File: src/rtl/ballot_unit_if.sv
// ballot_unit_if: officer/button inputs and vote outputs of the ballot capture stage.
//   arm          officer enable (rising edge arms one ballot)
//   btn_raw[2:0] asynchronous party buttons (bit0 = party1 .. bit2 = party3)
//   voter_switch one-hot vote, non-zero only while voting_en is high
//   voting_en    single-cycle vote strobe
//   ready_led    high while a ballot is armed
//   reject       single-cycle pulse on a refused multi-button press
//   timeout      single-cycle pulse when an armed ballot expires
//   ballots_cast saturating count of accepted votes
// master = the side driving arm/btn_raw; slave = ballot_unit.
interface ballot_unit_if;
    logic       arm;
    logic [2:0] btn_raw;
    logic [2:0] voter_switch;
    logic       voting_en;
    logic       ready_led;
    logic       reject;
    logic       timeout;
    logic [7:0] ballots_cast;

    modport master (
        output arm, btn_raw,
        input  voter_switch, voting_en, ready_led, reject, timeout, ballots_cast
    );

    modport slave (
        input  arm, btn_raw,
        output voter_switch, voting_en, ready_led, reject, timeout, ballots_cast
    );
endinterface

File: src/rtl/ballot_unit.sv
// ballot_unit: synchronises and debounces three party buttons and accepts one
// vote per officer arm press, emitting a one-hot voter_switch strobe qualified
// by voting_en for the downstream tally counter.
// Ports:
//   clk  sole clock, rising edge
//   rst  synchronous active-high reset
//   bus  ballot_unit_if.slave (arm, btn_raw in; vote/status outputs, all registered)
// Parameters:
//   DEBOUNCE_CYCLES  debounce length and settle window (>= 1)
//   TIMEOUT_CYCLES   armed idle limit, used only with BALLOT_TIMEOUT_EN
// Optional feature: define BALLOT_TIMEOUT_EN to expire ballots that sit armed
// for TIMEOUT_CYCLES; otherwise timeout is held at 0.
module ballot_unit #(
    parameter int unsigned DEBOUNCE_CYCLES = 16,
    parameter int unsigned TIMEOUT_CYCLES  = 65535
) (
    input  logic          clk,
    input  logic          rst,
    ballot_unit_if.slave  bus
);

    localparam int unsigned NB   = 3;
    localparam int unsigned DB_W = $clog2(DEBOUNCE_CYCLES + 1);

    typedef enum logic [2:0] {
        S_IDLE,
        S_ARMED_CLR,
        S_ARMED,
        S_SETTLE,
        S_CAST
    } state_e;

    logic [NB-1:0]   sync1_q, sync2_q, btn_db_q;
    logic [DB_W-1:0] db_cnt_q [NB];
    logic            arm_q, arm_rise_q;

    state_e          state_q, state_d;
    logic [DB_W-1:0] settle_q, settle_d;
    logic [NB-1:0]   vote_d;
    logic            reject_d, timeout_d;
    logic            onehot_c;

    logic [NB-1:0]   voter_switch_q;
    logic            voting_en_q, ready_led_q, reject_q, timeout_q;
    logic [7:0]      ballots_q;

    // Two-flop synchroniser followed by a per-bit disagreement-count debouncer
    always_ff @(posedge clk) begin
        if (rst) begin
            sync1_q  <= '0;
            sync2_q  <= '0;
            btn_db_q <= '0;
            for (int i = 0; i < NB; i++) db_cnt_q[i] <= '0;
        end else begin
            sync1_q <= bus.btn_raw;
            sync2_q <= sync1_q;
            for (int i = 0; i < NB; i++) begin
                if (sync2_q[i] == btn_db_q[i]) begin
                    db_cnt_q[i] <= '0;
                end else if (db_cnt_q[i] == DB_W'(DEBOUNCE_CYCLES - 1)) begin
                    // this edge is the D-th consecutive disagreement
                    btn_db_q[i] <= sync2_q[i];
                    db_cnt_q[i] <= '0;
                end else begin
                    db_cnt_q[i] <= db_cnt_q[i] + DB_W'(1);
                end
            end
        end
    end

    // Arm rising edge, registered so the FSM reacts one edge after arm is first seen
    always_ff @(posedge clk) begin
        if (rst) begin
            arm_q      <= 1'b0;
            arm_rise_q <= 1'b0;
        end else begin
            arm_q      <= bus.arm;
            arm_rise_q <= bus.arm & ~arm_q;
        end
    end

    assign onehot_c = (btn_db_q != 3'b000) && ((btn_db_q & (btn_db_q - 3'd1)) == 3'b000);

`ifdef BALLOT_TIMEOUT_EN
    localparam int unsigned TMO_W = $clog2(TIMEOUT_CYCLES + 1);
    logic [TMO_W-1:0] tmo_q, tmo_d;
`else
    localparam int unsigned timeout_cfg_unused = TIMEOUT_CYCLES;
`endif

    // Ballot FSM next-state and output decode
    always_comb begin
        state_d   = state_q;
        settle_d  = settle_q;
        vote_d    = '0;
        reject_d  = 1'b0;
        timeout_d = 1'b0;
`ifdef BALLOT_TIMEOUT_EN
        tmo_d     = tmo_q;
`endif
        unique case (state_q)
            S_IDLE: begin
                if (arm_rise_q) state_d = S_ARMED_CLR;
            end
            S_ARMED_CLR: begin
                // a button held through arming must be released first
                if (btn_db_q == 3'b000) state_d = S_ARMED;
            end
            S_ARMED: begin
                if (btn_db_q != 3'b000) begin
                    settle_d = DB_W'(DEBOUNCE_CYCLES);
                    state_d  = S_SETTLE;
                end
            end
            S_SETTLE: begin
                settle_d = settle_q - DB_W'(1);
                // counter reaches 0 on this edge: sample the debounced buttons
                if (settle_q <= DB_W'(1)) begin
                    settle_d = '0;
                    if (onehot_c) begin
                        vote_d  = btn_db_q;
                        state_d = S_CAST;
                    end else begin
                        reject_d = 1'b1;
                        state_d  = S_ARMED_CLR;
                    end
                end
            end
            S_CAST: begin
                state_d = S_IDLE;
            end
            default: begin
                state_d = S_IDLE;
            end
        endcase
`ifdef BALLOT_TIMEOUT_EN
        // idle limit spans ARMED_CLR and ARMED; SETTLE is exempt
        if (state_q == S_ARMED_CLR || state_q == S_ARMED) begin
            if (tmo_q == TMO_W'(TIMEOUT_CYCLES - 1)) begin
                timeout_d = 1'b1;
                state_d   = S_IDLE;
            end else begin
                tmo_d = tmo_q + TMO_W'(1);
            end
        end
        if (state_d == S_ARMED_CLR && state_q != S_ARMED_CLR) tmo_d = '0;
`endif
    end

    // State and registered outputs
    always_ff @(posedge clk) begin
        if (rst) begin
            state_q        <= S_IDLE;
            settle_q       <= '0;
            voter_switch_q <= '0;
            voting_en_q    <= 1'b0;
            ready_led_q    <= 1'b0;
            reject_q       <= 1'b0;
            timeout_q      <= 1'b0;
            ballots_q      <= '0;
        end else begin
            state_q        <= state_d;
            settle_q       <= settle_d;
            voter_switch_q <= vote_d;
            voting_en_q    <= (state_d == S_CAST);
            ready_led_q    <= (state_d == S_ARMED_CLR) || (state_d == S_ARMED) ||
                              (state_d == S_SETTLE);
            reject_q       <= reject_d;
            timeout_q      <= timeout_d;
            if (state_d == S_CAST && ballots_q != 8'hFF) ballots_q <= ballots_q + 8'd1;
        end
    end

`ifdef BALLOT_TIMEOUT_EN
    always_ff @(posedge clk) begin
        if (rst) tmo_q <= '0;
        else     tmo_q <= tmo_d;
    end
`endif

    assign bus.voter_switch = voter_switch_q;
    assign bus.voting_en    = voting_en_q;
    assign bus.ready_led    = ready_led_q;
    assign bus.reject       = reject_q;
    assign bus.timeout      = timeout_q;
    assign bus.ballots_cast = ballots_q;

endmodule

File: src/flat_wrapper.sv
// flat-port wrapper written by rule: the top's interface ports become plain ports
module ballot_unit_flat 
#(
    parameter int unsigned DEBOUNCE_CYCLES = 16,
    parameter int unsigned TIMEOUT_CYCLES  = 65535
)
  (clk, rst, bus_arm, bus_btn_raw, bus_voter_switch, bus_voting_en, bus_ready_led, bus_reject, bus_timeout, bus_ballots_cast);
  ballot_unit_if bus_i ();
  input  logic clk;
  input  logic rst;
  input wire logic [$bits(bus_i.arm)-1:0] bus_arm;
  input wire logic [$bits(bus_i.btn_raw)-1:0] bus_btn_raw;
  output wire logic [$bits(bus_i.voter_switch)-1:0] bus_voter_switch;
  output wire logic [$bits(bus_i.voting_en)-1:0] bus_voting_en;
  output wire logic [$bits(bus_i.ready_led)-1:0] bus_ready_led;
  output wire logic [$bits(bus_i.reject)-1:0] bus_reject;
  output wire logic [$bits(bus_i.timeout)-1:0] bus_timeout;
  output wire logic [$bits(bus_i.ballots_cast)-1:0] bus_ballots_cast;
  assign bus_i.arm = bus_arm;
  assign bus_i.btn_raw = bus_btn_raw;
  assign bus_voter_switch = bus_i.voter_switch;
  assign bus_voting_en = bus_i.voting_en;
  assign bus_ready_led = bus_i.ready_led;
  assign bus_reject = bus_i.reject;
  assign bus_timeout = bus_i.timeout;
  assign bus_ballots_cast = bus_i.ballots_cast;
  ballot_unit #(.DEBOUNCE_CYCLES(DEBOUNCE_CYCLES), .TIMEOUT_CYCLES(TIMEOUT_CYCLES)) u_core (.clk(clk), .rst(rst), .bus(bus_i));
endmodule
File: config.mk
export PLATFORM = ihp-sg13g2
export DESIGN_NAME = ballot_unit_flat
export DESIGN_NICKNAME = d
export VERILOG_FILES = /design/src/rtl/ballot_unit_if.sv /design/src/rtl/ballot_unit.sv /design/src/flat_wrapper.sv
export SDC_FILE = /design/constraint.sdc
export NUM_CORES = 1
export LEC_CHECK = 0
export ABC_AREA = 1
export BUFFER_PORTS_ARGS = -buffer_cell sg13g2_buf_2
export CORE_ASPECT_RATIO = 0.8
export CORE_MARGIN = 18
export CORE_UTILIZATION = 52
export DETAILED_ROUTE_END_ITERATION = 10
export MAX_ROUTING_LAYER = Metal4
export PLACE_DENSITY = 0.77
export SYNTH_ARGS = -nofsm -noshare
export SYNTH_HDL_FRONTEND = slang
export SYNTH_SLANG_ARGS = --single-unit
File: constraint.sdc
create_clock -name clk -period 1 [get_ports clk]
set_input_delay 0.05 -clock clk [delete_from_list [all_inputs] [get_ports clk]]
set_output_delay 0.05 -clock clk [all_outputs]
set_load 0.02 [all_outputs]
==> out/summary.md, run 1 <==
The dominant cell type by area after synthesis was sg13g2_dfrbpq_1. Power spread over the standard cell area amounts to 709 mW/mm^2. The die covers 0.0150 mm^2.

For this run the aggregate overflow at the end of global routing stands at 0. The horizontal extent of the die is 133 um, and the number of library cell types mapped by synthesis is 29. After the last flow step, the layout net total stands at 343. The count of routing violations after the opening detailed-route iteration is 41, and the headroom to the max-slew limit is 92.2%.

The initialized floorplan defines 20 standard-cell rows. Initial core utilization: 53.5%. The final core utilization was 67.3%. Maximum achievable frequency: 997 MHz.

After Yosys synthesis, and, or, nand and nor cells account for 23.7% of the synthesized area. For the worst flop-to-flop path, the logic depth is 7. Of the cells placed in the final design, the portion with a size suffix greater than 1 is 22.8%.

The top cell type's share of synthesized area was 59.3%; the first-pass iteration count of the detailed router was 4. The number of cells on the worst hold path was 2; the via count of the routed design was 1612. The area of the core region was 0.00726 mm^2; the final critical-path share of the clock period was 100%. The post-route clock skew came out at 5.63 ps.

The max-fanout violation count was 0; the initial antenna violation count was 0. After legalization and detailed placement, the total HPWL measured 4110 um. Multiplexer cells account for 0% of the synthesized area. Of the synthesized area, sequential elements account for 59.3%.

The routability congestion estimate from global placement was 0.580; the static leakage power was 0.167 uW. Mean area per synthesized cell: 16.3 um^2. After synthesis, the largest family of logic cells by area is simple AND/OR/NAND/NOR gates. After filler insertion, the fill cell instance count of the layout stands at 380. TritonCTS built the clock tree. Wires add up to 5390 um. Setup violations remaining at the end of the flow were counted as 2.

Summing all non-filler instances in the final layout gives an area of 0.00488 mm^2. For the number of global-route vias before repair, the log shows 1756. The area of the mapped netlist was 0.00388 mm^2; the clock transition at the register clock pins on the worst setup and hold paths after CTS was 50 ps. The number of max-cap violations is 0, and the maximum net fanout on the critical path is 6. The H-tree was split into 3 levels. For the number of sinks on the clock net, the log shows 47. Mean routed wirelength per cell: 15.8 um.

By startpoint and endpoint, the worst setup path is classified as flop to flop. The worst setup path is launched from a flop. Setup repair after global routing could not meet its margin everywhere.

Clock latency reported for the late side of the worst-skew pair: 230 ps. Startpoint of the worst hold path: rst. Number of diodes added for antenna fixing: 0.

The final reports fail on setup timing. No sink is reached through more buffers than the 2 on the longest clock path. After detailed placement, the total cell area comes to 0.00450 mm^2. By area the synthesized netlist is led by sg13g2_dfrbpq_1 59%, sg13g2_nor2_1 7.1%, sg13g2_nand2_1 5.6%, sg13g2_inv_1 4.9%, sg13g2_a21oi_1 3.3%.

Count of pins on the block boundary: 21. The via-per-instance ratio came out at 4.71. The endpoint of the lowest-slack register-to-register path was u_core.bus.ballots_cast[2]$_SDFFE_PP0P_. The terminating pin of the worst hold path was u_core.bus.ballots_cast[5]$_SDFFE_PP0P_. Of the total synthesized cell area, the portion taken by XOR and XNOR cells is 2.62%.

After technology mapping, the gate count stands at 238. The data required time at the worst endpoint is 1100 ps. Leaving out fill and tap cells, the most frequent cells in the layout are 47 x sg13g2_tiehi, 40 x sg13g2_dfrbpq_1, 32 x sg13g2_inv_1, 30 x sg13g2_nor2_1, 25 x sg13g2_buf_1. The worst-case IR drop observed on VDD is 5730 uV. The layout overhead on the synthesized area was 25.7%; the final hold violation count was 0. Data arrives at the worst endpoint at 1110 ps. The routed design could run at a clock period as short as 1000 ps.

The overall die height was 113 um; the total track usage was 7.84%. At the pin with the least slew margin, the transition time is 197 ps. The final-report max-slew violation count was 0.

Summing the areas of all compound-gate instances in the mapped netlist gives 7.94% of the synthesized area. The first global-routing pass estimated 9220 um of wire. Buffers placed on the I/O ports in this run total 19. The run finished, with violations left. The flow inserted 0 tap cells.

The tree is rooted in a sg13g2_buf_4. The synthesized design contains 47 register bits. The worst setup path is captured at a flop.

After detailed routing, the number of remaining DRC violations is 0. The count of nets left with antenna violations once routing finished came out at 0. The type of the tightest min-delay check is primary input to flop.

The largest net degree at the start of global routing is 9. TritonCTS created 9 clock buffers. The pre-CTS worst setup slack was -23.8 ps.

Setup slack on the worst reg-to-reg path comes out at -3 ps. The synthesis warning total was 1; the worst setup slack after layout was -3.15 ps. The tools report the startpoint of the most critical register-to-register path as u_core.bus.ballots_cast[2]$_SDFFE_PP0P_. Worst hold margin: 28.1 ps. The library cell used most frequently in the layout, excluding fill and tap cells, is sg13g2_tiehi.
critical path, stage by stage, from the launching register on:
cell	delay (ps)
sg13g2_dfrbpq_2	190
sg13g2_nand3_1	130
sg13g2_nor3_2	130
sg13g2_nand4_1	110
sg13g2_buf_4	120
sg13g2_nand2_2	80
sg13g2_nand2_2	60
sg13g2_a21oi_2	60
synth_stat cells, drive strengths merged:
library cell  instances
a21oi                18
nand3                 9
nor2b                 9
tiehi                 1
tielo                 1
nand4                 1
nor3                 13
dfrbpq               47
a22oi                 1
nor2                 41
inv                  36
a21o                  2
xnor2                 6
nand2b                2
and2                  2
and3                  1
a221oi                1
buf                   4
xor2                  1
or2                   1
nand2                33
o21ai                 8
how the worst max path moves through the flow:
stage                                                        from                                      end  slack (ps)  cells after the start
after floorplan           u_core.bus.ballots_cast[2]$_SDFFE_PP0P_  u_core.bus.ballots_cast[5]$_SDFFE_PP0P_         -20                      7
after global placement    u_core.bus.ballots_cast[0]$_SDFFE_PP0P_  u_core.bus.ballots_cast[6]$_SDFFE_PP0P_           7                      7
after detailed placement  u_core.bus.ballots_cast[0]$_SDFFE_PP0P_  u_core.bus.ballots_cast[2]$_SDFFE_PP0P_         -20                      7
after CTS                 u_core.bus.ballots_cast[0]$_SDFFE_PP0P_  u_core.bus.ballots_cast[2]$_SDFFE_PP0P_          -2                      7
after global routing      u_core.bus.ballots_cast[2]$_SDFFE_PP0P_  u_core.bus.ballots_cast[2]$_SDFFE_PP0P_         -90                      7
final                     u_core.bus.ballots_cast[2]$_SDFFE_PP0P_  u_core.bus.ballots_cast[2]$_SDFFE_PP0P_          -3                      7
where the power goes:
part / internal, uW / switching [uW]
logic: 35.1 / 55.3
registers: 2560 / 6.47
clock network: 401 / 400
stage by stage:
step	setup TNS (ps)	power, uW	cells
after detailed placement	-80.1	2680	317
after CTS	-2.35	3490	339
after global placement	0	2680	317
after floorplan	-78.3	2660	284
final	-3.80	3460	342
after global routing	-424	3570	342
area by class of cell:
| cell class | count | area, um^2 | share of cell area (%) |
|---|---|---|---|
| flip-flops and latches | 47 | 2320 | 47.4 |
| multi-input cells | 149 | 1410 | 28.9 |
| repair buffers | 46 | 417 | 8.55 |
| tie cells | 48 | 348 | 7.13 |
| inverters | 36 | 209 | 4.27 |
| clock buffers | 15 | 174 | 3.57 |
| clock inverters | 1 | 5.44 | 0.111 |
state kept, by name (all words and copies together) (netlist names), 2 cells and up:
register and count:
u_core.settle_q 5, u_core.sync2_q 3, u_core.sync1_q 3, u_core.state_q 2, u_core.bus.voter_switch 3, u_core.bus.ballots_cast 8
u_core.btn_db_q 3, u_core.db_cnt_q 15
kinds of logic after synthesis:
family | after synthesis
buffers and inverters | 40
xor gates and xnor gates | 7
other | 2
and+or+nand+nor | 112
AOI/OAI and AO/OA | 30
DFF | 47
what timing repair did:
item	CTS	global route
setup buffers	2	3
resized for setup	0	31
hold buffers	4	0
endpoints found under the setup margin	5	26
pin swaps	2	5
hold endpoints to repair	5	0
layer usage:
metal   track usage [%]  vias to the layer above  wire, um
Metal2             14.0                      653      3010
Metal5                -                        -         0
Metal3             8.90                       16      2270
Metal4            0.196                        0       108
Metal1                -                      943         -
(Power assumes the default switching activity.)
==> run 2, diff against run 1 <==
--- a/config.mk
+++ b/config.mk
@@ -5,7 +5,6 @@
 export SDC_FILE = /design/constraint.sdc
 export NUM_CORES = 1
 export LEC_CHECK = 0
-export ABC_AREA = 1
 export BUFFER_PORTS_ARGS = -buffer_cell sg13g2_buf_2
 export CORE_ASPECT_RATIO = 0.8
 export CORE_MARGIN = 18
==> run 2 against run 1 <==
Net effect:
- the flow still finishes with violations (setup timing)
- routed wire length increased by 9.7%
- critical path type unchanged
- first-iteration DRC count increased by 20%
- total power is 1.8% higher
- fmax decreased by 7.8%
- sequential power about the same
- critical endpoint unchanged
- via count is 3.4% higher
- utilization increased by 1.1 points
- synthesized cell count shrank 12%
- cell area rose by 1.2%
- clock skew grew 1.6 ps
- highest routed layer unchanged
- critical path depth fell by 1
- worst hold slack gained 200 ps
- largest cell class unchanged
==> out/summary.md, run 2 <==
The logs give 0 (unchanged) for the total global routing overflow and 4400 um (+6.9%) for the HPWL reported at the end of detailed placement. The logs give 20 (unchanged) for the standard-cell row count and 9 (unchanged) for the clock buffer count from CTS. The worst setup slack after layout came out at -88.0 ps (-84.9 ps).

The checks that failed: setup timing. The cell family with the largest share of critical-path delay was simple AND/OR/NAND/NOR gates. Leaving out fill and tap cells, the most frequent cell in the layout is sg13g2_tiehi. For the gate count after technology mapping, the log shows 210 (-12%). Clock latency reported for the late side of the worst-skew pair: 240 ps (about the same).

The tools report the Metal2 layer usage reported by global route as 15.4% (+1.4 points). The critical path in this run is classified as flop to flop. Horizontal extent of the die: 132 um (-0.44%). The run gives 0.00494 mm^2 (+1.2%) as the summed area of non-filler cells in the final layout. The largest net degree at the start of global routing came out at 9 (unchanged). The cell that appears most often on the critical path is sg13g2_nor4_2. Following the worst setup path forward leads to its endpoint at u_core.bus.ballots_cast[2]$_SDFFE_PP0P_.

The detailed-route DRC error count was 0 (unchanged); the clock tree buffer depth was 2 (unchanged). The pre-CTS worst setup slack was -83.0 ps (-59.2 ps). The signal on the critical path passes through nor4_2 -> nand2b_2 -> buf_1 -> nor4_2 -> xnor2_1 -> nor2_1. The most used flip-flop cell after synthesis is sg13g2_dfrbpq_1. The mean routed wirelength per cell is 18.1 um (+15%). The headroom to the max-slew limit is 92.8% (+0.66 points), and the number of synthesized register bits is 47 (unchanged). On the critical path, the stage with the largest delay is an instance of sg13g2_nor4_2. For the number of well taps, the log shows 0 (unchanged). Tracing the worst setup path back leads to its startpoint at u_core.settle_q[3]$_SDFFE_PP0P_. Number of library cell types mapped by synthesis: 30 (+3.4%). The tools report the final number of setup-violating endpoints as 10 (+8). Setup repair after global routing could not meet its margin everywhere. For the initial core utilization, the log shows 53.1% (-0.38 points).

The number of levels in the clock H-tree came out at 3 (unchanged). u_core.db_cnt_q holds more flip-flops than any other register. The run gives 21 (unchanged) as the count of pins on the block boundary. The tools report the number of global-route vias before repair as 1691 (-3.7%). The worst register-to-register path ends at u_core.bus.ballots_cast[2]$_SDFFE_PP0P_. The Metal4 track utilization from global routing was 0.0661% (-0.13 points); the post-route clock skew was 7.21 ps (+1.59 ps). The tools report the maximum achievable frequency as 919 MHz (-7.8%).

The maximum net fanout on the critical path works out to 7 (+1). Post-route setup TNS: -434 ps (-431 ps). The final-report max-slew violation count was 0 (unchanged); the overall die area was 0.0149 mm^2 (-0.86%). The fraction of final layout cells with drive strength greater than 1 works out to 16.0% (-6.9 points). The area of the mapped netlist is 0.00384 mm^2 (-1.2%).

The overall die height is 113 um (-0.41%). The run gives 1120 ps (+20 ps) as the data required time at the worst endpoint. The count of nets after finishing is 327 (-4.7%).

The tools report the total track usage as 8.25% (+0.41 points). The largest total area in the synthesized netlist belongs to sg13g2_dfrbpq_1. Startpoint of the most critical register-to-register path: u_core.settle_q[3]$_SDFFE_PP0P_. The remaining number of nets flagged by the antenna check after routing was 0 (unchanged).

Sort of element at the end of the critical path: a flop. The via-per-instance ratio came out at 5.11 (+8.5%). The max-fanout violation count is 0 (unchanged).

The worst hold margin is 232 ps (+204 ps), and the measured slew at the worst slew-check pin is 180 ps (-16.5 ps). The delay of the slowest cell on the worst path came out at 200 ps (about the same). The dominant cell by count in the synthesized netlist is sg13g2_dfrbpq_1.

The largest voltage drop on the vdd net was 4810 uV (-16%); the layout overhead on the synthesized area was 28.7%. The port buffer count was 19 (unchanged). The static leakage power was 0.162 uW (-3.2%); the minimum clock period after layout was 1090 ps (+84.9 ps). The library cells used most frequently in the layout, excluding fill and tap cells, are 47 x sg13g2_tiehi, 42 x sg13g2_dfrbpq_1, 37 x sg13g2_buf_1, 36 x sg13g2_nor2_1, 24 x sg13g2_buf_2. After synthesis, the most frequently instantiated cells are 47 x sg13g2_dfrbpq_1, 39 x sg13g2_nor2_1, 15 x sg13g2_nor3_1.

Number of filler instances in the final layout: 365 (-3.9%). The flow ran to the end, but the final reports show violations. The worst-case register-to-register setup slack was -90 ps (-80 ps).

The count of buffering cells on the critical path with inverters included was 1 (unchanged); the number of diodes added for antenna fixing was 0 (unchanged). The sequential share of the synthesized area is 60.0% (+0.73 points). TritonCTS built the clock tree.

The routability congestion estimate from global placement was 0.581 (+0.17%); the number of flip-flops under the largest register name was 15 (unchanged). The tree is rooted in a sg13g2_buf_4. The clock transition at the register clock pins on the worst setup and hold paths after CTS was 50 ps (about the same). Via count of the routed design: 1667 (+3.4%).

The highest-utilization routing layer at the global route stage was Metal2. Mean area per synthesized cell: 18.3 um^2 (+12%). The worst setup path is launched from a flop. The logs give 0 (unchanged) for the number of max-cap violations and 1 (unchanged) for the synthesis warning total. The tools report the number of sinks on the clock net as 47 (unchanged).

The logs give 1200 ps (+90 ps) for the arrival time of data at the critical path endpoint and 4 (unchanged) for the first-pass iteration count of the detailed router. The ratio of total power to cell area is 713 mW/mm^2 (+0.59%). The tools report the startpoint of the worst hold path as u_core.arm_q$_SDFF_PP0_. Yosys attributes the largest share of cell area to sg13g2_dfrbpq_1 60%, sg13g2_nor2_1 7.4%, sg13g2_xor2_1 3.8%, sg13g2_nor3_1 3.5%, sg13g2_xnor2_1 3.0%.

The wire length reported by the detailed router was 5920 um (+9.7%); the area of the core region was 0.00722 mm^2 (-0.50%). The placed cell area was 0.00454 mm^2 (+0.77%); the global routing Metal3 resource utilization was 8.98% (+0.083 points). The initial antenna violation count is 0 (unchanged), and the final core utilization is 68.4% (+1.1 points). The tightest min-delay check is of the flop to flop type. The cell depth of the worst setup path is 6 (-1), and the count of routing violations after the opening detailed-route iteration is 49 (+20%).

The top cell type's share of synthesized area was 60.0% (+0.73 points). Worst reg2reg path depth: 6 (-1). Final critical-path share of the clock period: 109% (+8.5 points). The wire length of the first global-routing pass came out at 9570 um (+3.8%).

For the final hold violation count, the log shows 0 (unchanged).
-- run 2: cell count changes after synthesis, moves of 5 or more --
cell            change
sg13g2_inv_1       -32
sg13g2_nor4_1       +5
sg13g2_a21oi_1      -5
sg13g2_xor2_1       +9
sg13g2_nand4_1      +5
sg13g2_nand2_1     -16
-- run 2: power breakdown --
group          switching [uW]  total [uW]  internal [uW]
Combinational            72.0         125           52.7
Sequential               10.8        2580           2570
Clock                     417         818            401
Total                     500        3520           3020
-- run 2: layout make-up --
cell class                 count  area (um^2)  share of cell area [%]
sequential                    47         2310                    46.8
multi-input combinational    149         1490                    30.2
timing repair buffer          63          595                    12.0
tie                           48          348                    7.05
clock buffer                  15          174                    3.53
inverter                       3         16.3                   0.331
clock inverter                 1         5.44                   0.110
-- run 2: kinds of logic (layout without fill, tap and decap cells) --
kind of cell | after synthesis | after routing | synth area share, %
buffers and inverters | 12 | 82 | 2.27
multiplexers | 1 | 1 | 0.473
flip-flops | 47 | 47 | 60.0
AO/OA/AOI/OAI | 19 | 19 | 4.82
other | 2 | 48 | 0.378
AND/OR/NAND/NOR | 111 | 111 | 25.2
XOR/XNOR | 18 | 18 | 6.81
-- run 2: worst min path at each step --
stage                                   endpoint  slack, ps  depth (start not counted)
global placement    u_core.sync2_q[0]$_SDFF_PP0_        190                          2
floorplan                u_core.arm_q$_SDFF_PP0_        110                          1
global route        u_core.arm_rise_q$_SDFF_PP0_        240                          1
detailed placement  u_core.sync2_q[0]$_SDFF_PP0_        200                          2
finish              u_core.arm_rise_q$_SDFF_PP0_        230                          1
CTS                 u_core.arm_rise_q$_SDFF_PP0_        230                          1
-- run 2: repair_timing --
item                                   4_1_cts  5_1_grt
gates resized for setup                      5       13
hold buffers                                 5        0
setup buffers                                3        3
pin swaps                                    4        7
setup endpoints to repair                   11       17
endpoints found under the hold margin        5        0
-- run 2: stage by stage --
step,instances,total power (uW)
after floorplan,256,2680
after global placement,299,2710
after detailed placement,299,2720
after CTS,323,3540
after global routing,326,3630
final,326,3520
-- run 2: layer usage --
metal	part of all wire, %	routed length (um)
Metal2	57	3350
Metal5	0	0
Metal4	2.1	126
Metal3	41	2440
==> run 3, diff against run 2 <==
--- a/config.mk
+++ b/config.mk
@@ -11,7 +11,8 @@
 export CORE_UTILIZATION = 52
 export DETAILED_ROUTE_END_ITERATION = 10
 export MAX_ROUTING_LAYER = Metal4
-export PLACE_DENSITY = 0.77
+export PLACE_DENSITY = 0.88
+export SLEW_MARGIN = 20
 export SYNTH_ARGS = -nofsm -noshare
 export SYNTH_HDL_FRONTEND = slang
 export SYNTH_SLANG_ARGS = --single-unit
==> run 3 against run 2 <==
Net effect:
- the flow still finishes with violations (setup timing)
- register-to-register slack lost 70 ps
- worst hold slack improved by 24 ps
- fmax is 6.0% lower
- die area is the same
- total power is 0.42% higher
- critical path depth is 1 lower
- via count is 8.5% higher
- largest cell class unchanged
==> out/summary.md, run 3 (synthesis results as in run 2) <==
The flow ran to the end, but the final reports show violations. The final reports fail on setup timing. The logs give 317 um (+150%) for the Metal4 routed wirelength and 6.42 ps (-0.798 ps) for the post-route clock skew. The final core utilization is 70.3% (+1.9 points).

The post-route setup TNS is -1100 ps (-670 ps). Detailed-route DRC error count: 0 (unchanged). The max-fanout violation count came out at 0 (unchanged). The tools report the total power of the final layout as 3540 uW (+0.42%). The clock transition at the register clock pins on the worst setup and hold paths after CTS was 50 ps (about the same).

Terminating pin of the worst hold path: u_core.arm_rise_q$_SDFF_PP0_. The root buffer cell chosen for the clock tree is sg13g2_buf_4. Number of flip-flops under the largest register name: 15 (unchanged). The startpoint identified for the worst register-to-register timing path is u_core.settle_q[1]$_SDFFE_PP0P_. Clock buffer count from CTS: 9 (unchanged). The count of non-filler cells in the finished layout is 334 (+2.5%). Clock tree buffer depth: 2 (unchanged). TritonCTS built the clock tree. The logs give 0 (unchanged) for the number of diodes added for antenna fixing and -157 ps (-69.2 ps) for the worst setup slack after layout.

The logs give 14 (+4) for the final number of setup-violating endpoints and 0.568 (-2.2%) for the routability congestion estimate from global placement. The largest net degree at the start of global routing is 9 (unchanged). The remaining number of nets flagged by the antenna check after routing is 0 (unchanged), and the ratio of total power to cell area is 697 mW/mm^2 (-2.3%). The measured slew at the worst slew-check pin was 236 ps (+55.5 ps); the number of filler instances in the final layout was 310 (-15%). Sort of element at the end of the critical path: a flop. The endpoint of the lowest-slack register-to-register path is u_core.bus.ballots_cast[3]$_SDFFE_PP0P_. Leaving out fill and tap cells, the most frequent cells in the layout are 47 x sg13g2_tiehi, 42 x sg13g2_dfrbpq_1, 39 x sg13g2_buf_1, 37 x sg13g2_nor2_1, 27 x sg13g2_buf_2. The multi-input gate area in the final layout was 0.00154 mm^2 (+3.4%); the port buffer count was 19 (unchanged).

The maximum achievable frequency was 864 MHz (-6.0%). The maximum net fanout on the critical path was 7 (unchanged). The run gives 0.00231 mm^2 (unchanged) as the area used by sequential logic in the layout.

The via count of the routed design is 1809 (+8.5%), and the overall die height is 113 um (unchanged). The count of nets after finishing was 336 (+2.8%); the worst reg2reg path depth was 5 (-1). The startpoint of the worst hold path was u_core.arm_q$_SDFF_PP0_. By startpoint and endpoint, the worst setup path is classified as flop to flop. For the total track usage, the log shows 8.90% (+0.65 points). The mean routed wirelength per cell is 21.2 um (+17%), and the data required time at the worst endpoint is 1110 ps (about the same). The number of max-cap violations was 0 (unchanged); the horizontal extent of the die was 132 um (unchanged).

The initial core utilization was 53.1% (unchanged). The minimum clock period after layout works out to 1160 ps (+69.2 ps). The run gives 230 ps (about the same) as the clock latency reported for the late side of the worst-skew pair. The tools report the HPWL reported at the end of detailed placement as 4770 um (+8.5%). The fraction of final layout cells with drive strength greater than 1 is 19.5% (+3.5 points).

The tools report the count of routing violations after the opening detailed-route iteration as 134 (+170%). The type of the tightest min-delay check was flop to flop. The area of the core region is 0.00722 mm^2 (unchanged), and the number of global-route vias before repair is 1764 (+4.3%). The overall die area is 0.0149 mm^2 (unchanged).

The uppermost layer routed is Metal4. The tools report the placed cell area as 0.00457 mm^2 (+0.64%). The final hold violation count came out at 0 (unchanged). The total global routing overflow is 0 (unchanged), and the headroom to the max-slew limit is 90.6% (-2.2 points). The tools report the number of levels in the clock H-tree as 3 (unchanged). The wire length of the first global-routing pass was 10400 um (+9.0%). The count of pins on the block boundary is 21 (unchanged). Setup repair after global routing could not meet its margin everywhere. The via-per-instance ratio is 5.42 (+5.9%), and the wire length on Metal3 is 2470 um (+1.1%).

STA classifies the critical path startpoint as a flop. Number of cells on the worst hold path: 1 (unchanged). Arrival time of data at the critical path endpoint: 1270 ps (+70 ps).

Cell count after placement: 302 (+1.0%). The layout overhead on the synthesized area was 32.3%; the summed area of non-filler cells in the final layout was 0.00508 mm^2 (+2.8%). The final-report max-slew violation count is 0 (unchanged).

More flip-flops sit in one register than any other, and that register is u_core.db_cnt_q. The worst-case register-to-register setup slack was -160 ps (-70 ps). The final critical-path share of the clock period is 116% (+6.9 points), and the number of sinks on the clock net is 47 (unchanged). The first-pass iteration count of the detailed router is 4 (unchanged), and the number of well taps is 0 (unchanged). The initial antenna violation count is 0 (unchanged), and the standard-cell row count is 20 (unchanged). Leading cell type in the layout, fill and taps excluded: sg13g2_tiehi. The tools report the Metal2 layer wirelength in the final routing as 4310 um (+29%). The largest voltage drop on the vdd net was 7400 uV (+54%); the wire length reported by the detailed router was 7100 um (+20%). The tools report the static leakage power as 0.166 uW (+2.7%).
-- run 3: where the power goes --
group	total (uW)	internal, uW	switching [uW]
combinational	143	62.3	80.3
sequential	2580	2570	11.1
clock	816	390	426
-- run 3: layout make-up --
cell class	instances	share of cell area (%)
Tie cell	48	6.86
Clock inverter	1	0.107
Multi-Input combinational cell	149	30.3
Inverter	3	0.322
Sequential cell	47	45.5
Timing Repair Buffer	72	13.6
Clock buffer	14	3.29
-- run 3: worst max path at each step --
| stage | end | slack [ps] | startpoint |
|---|---|---|---|
| floorplan | u_core.bus.ballots_cast[3]$_SDFFE_PP0P_ | -90 | u_core.bus.voting_en$_SDFF_PP0_ |
| global placement | u_core.bus.ballots_cast[3]$_SDFFE_PP0P_ | -30 | u_core.settle_q[1]$_SDFFE_PP0P_ |
| detailed placement | u_core.settle_q[1]$_SDFFE_PP0P_ | -70 | u_core.btn_db_q[1]$_SDFFE_PP0P_ |
| CTS | u_core.bus.ballots_cast[6]$_SDFFE_PP0P_ | -60 | u_core.settle_q[4]$_SDFFE_PP0P_ |
| global route | u_core.bus.ballots_cast[3]$_SDFFE_PP0P_ | -210 | u_core.settle_q[1]$_SDFFE_PP0P_ |
| finish | u_core.bus.ballots_cast[3]$_SDFFE_PP0P_ | -160 | u_core.settle_q[1]$_SDFFE_PP0P_ |
-- run 3: routing by layer --
metal,up-vias,GRT usage (%)
Metal4,0,0
Metal2,801,18.7
Metal1,943,-
Metal3,65,8.27
Metal5,-,-
-- run 3: critical path, stage by stage (launching register included) --
cell	delay [ps]
sg13g2_dfrbpq_2	190
sg13g2_nor4_2	200
sg13g2_nand2b_2	180
sg13g2_nor3_2	150
sg13g2_nand4_1	150
sg13g2_mux2_1	170
-- run 3: what timing repair did --
item                                    4_1_cts  5_1_grt
setup buffers                                 4        9
resized for setup                             6       25
endpoints found under the hold margin         5        0
pin swaps                                     5       13
hold buffers                                  6        0
endpoints found under the setup margin       14       16
-- run 3: stage by stage --
stage | setup WS [ps] | hold slack (ps)
5_1_grt | -213 | 260
3_3_place_gp | -28.4 | 203
3_5_place_dp | -74.6 | 205
2_1_floorplan | -90.1 | 109
4_1_cts | -59.3 | 257
6_report | -157 | 256
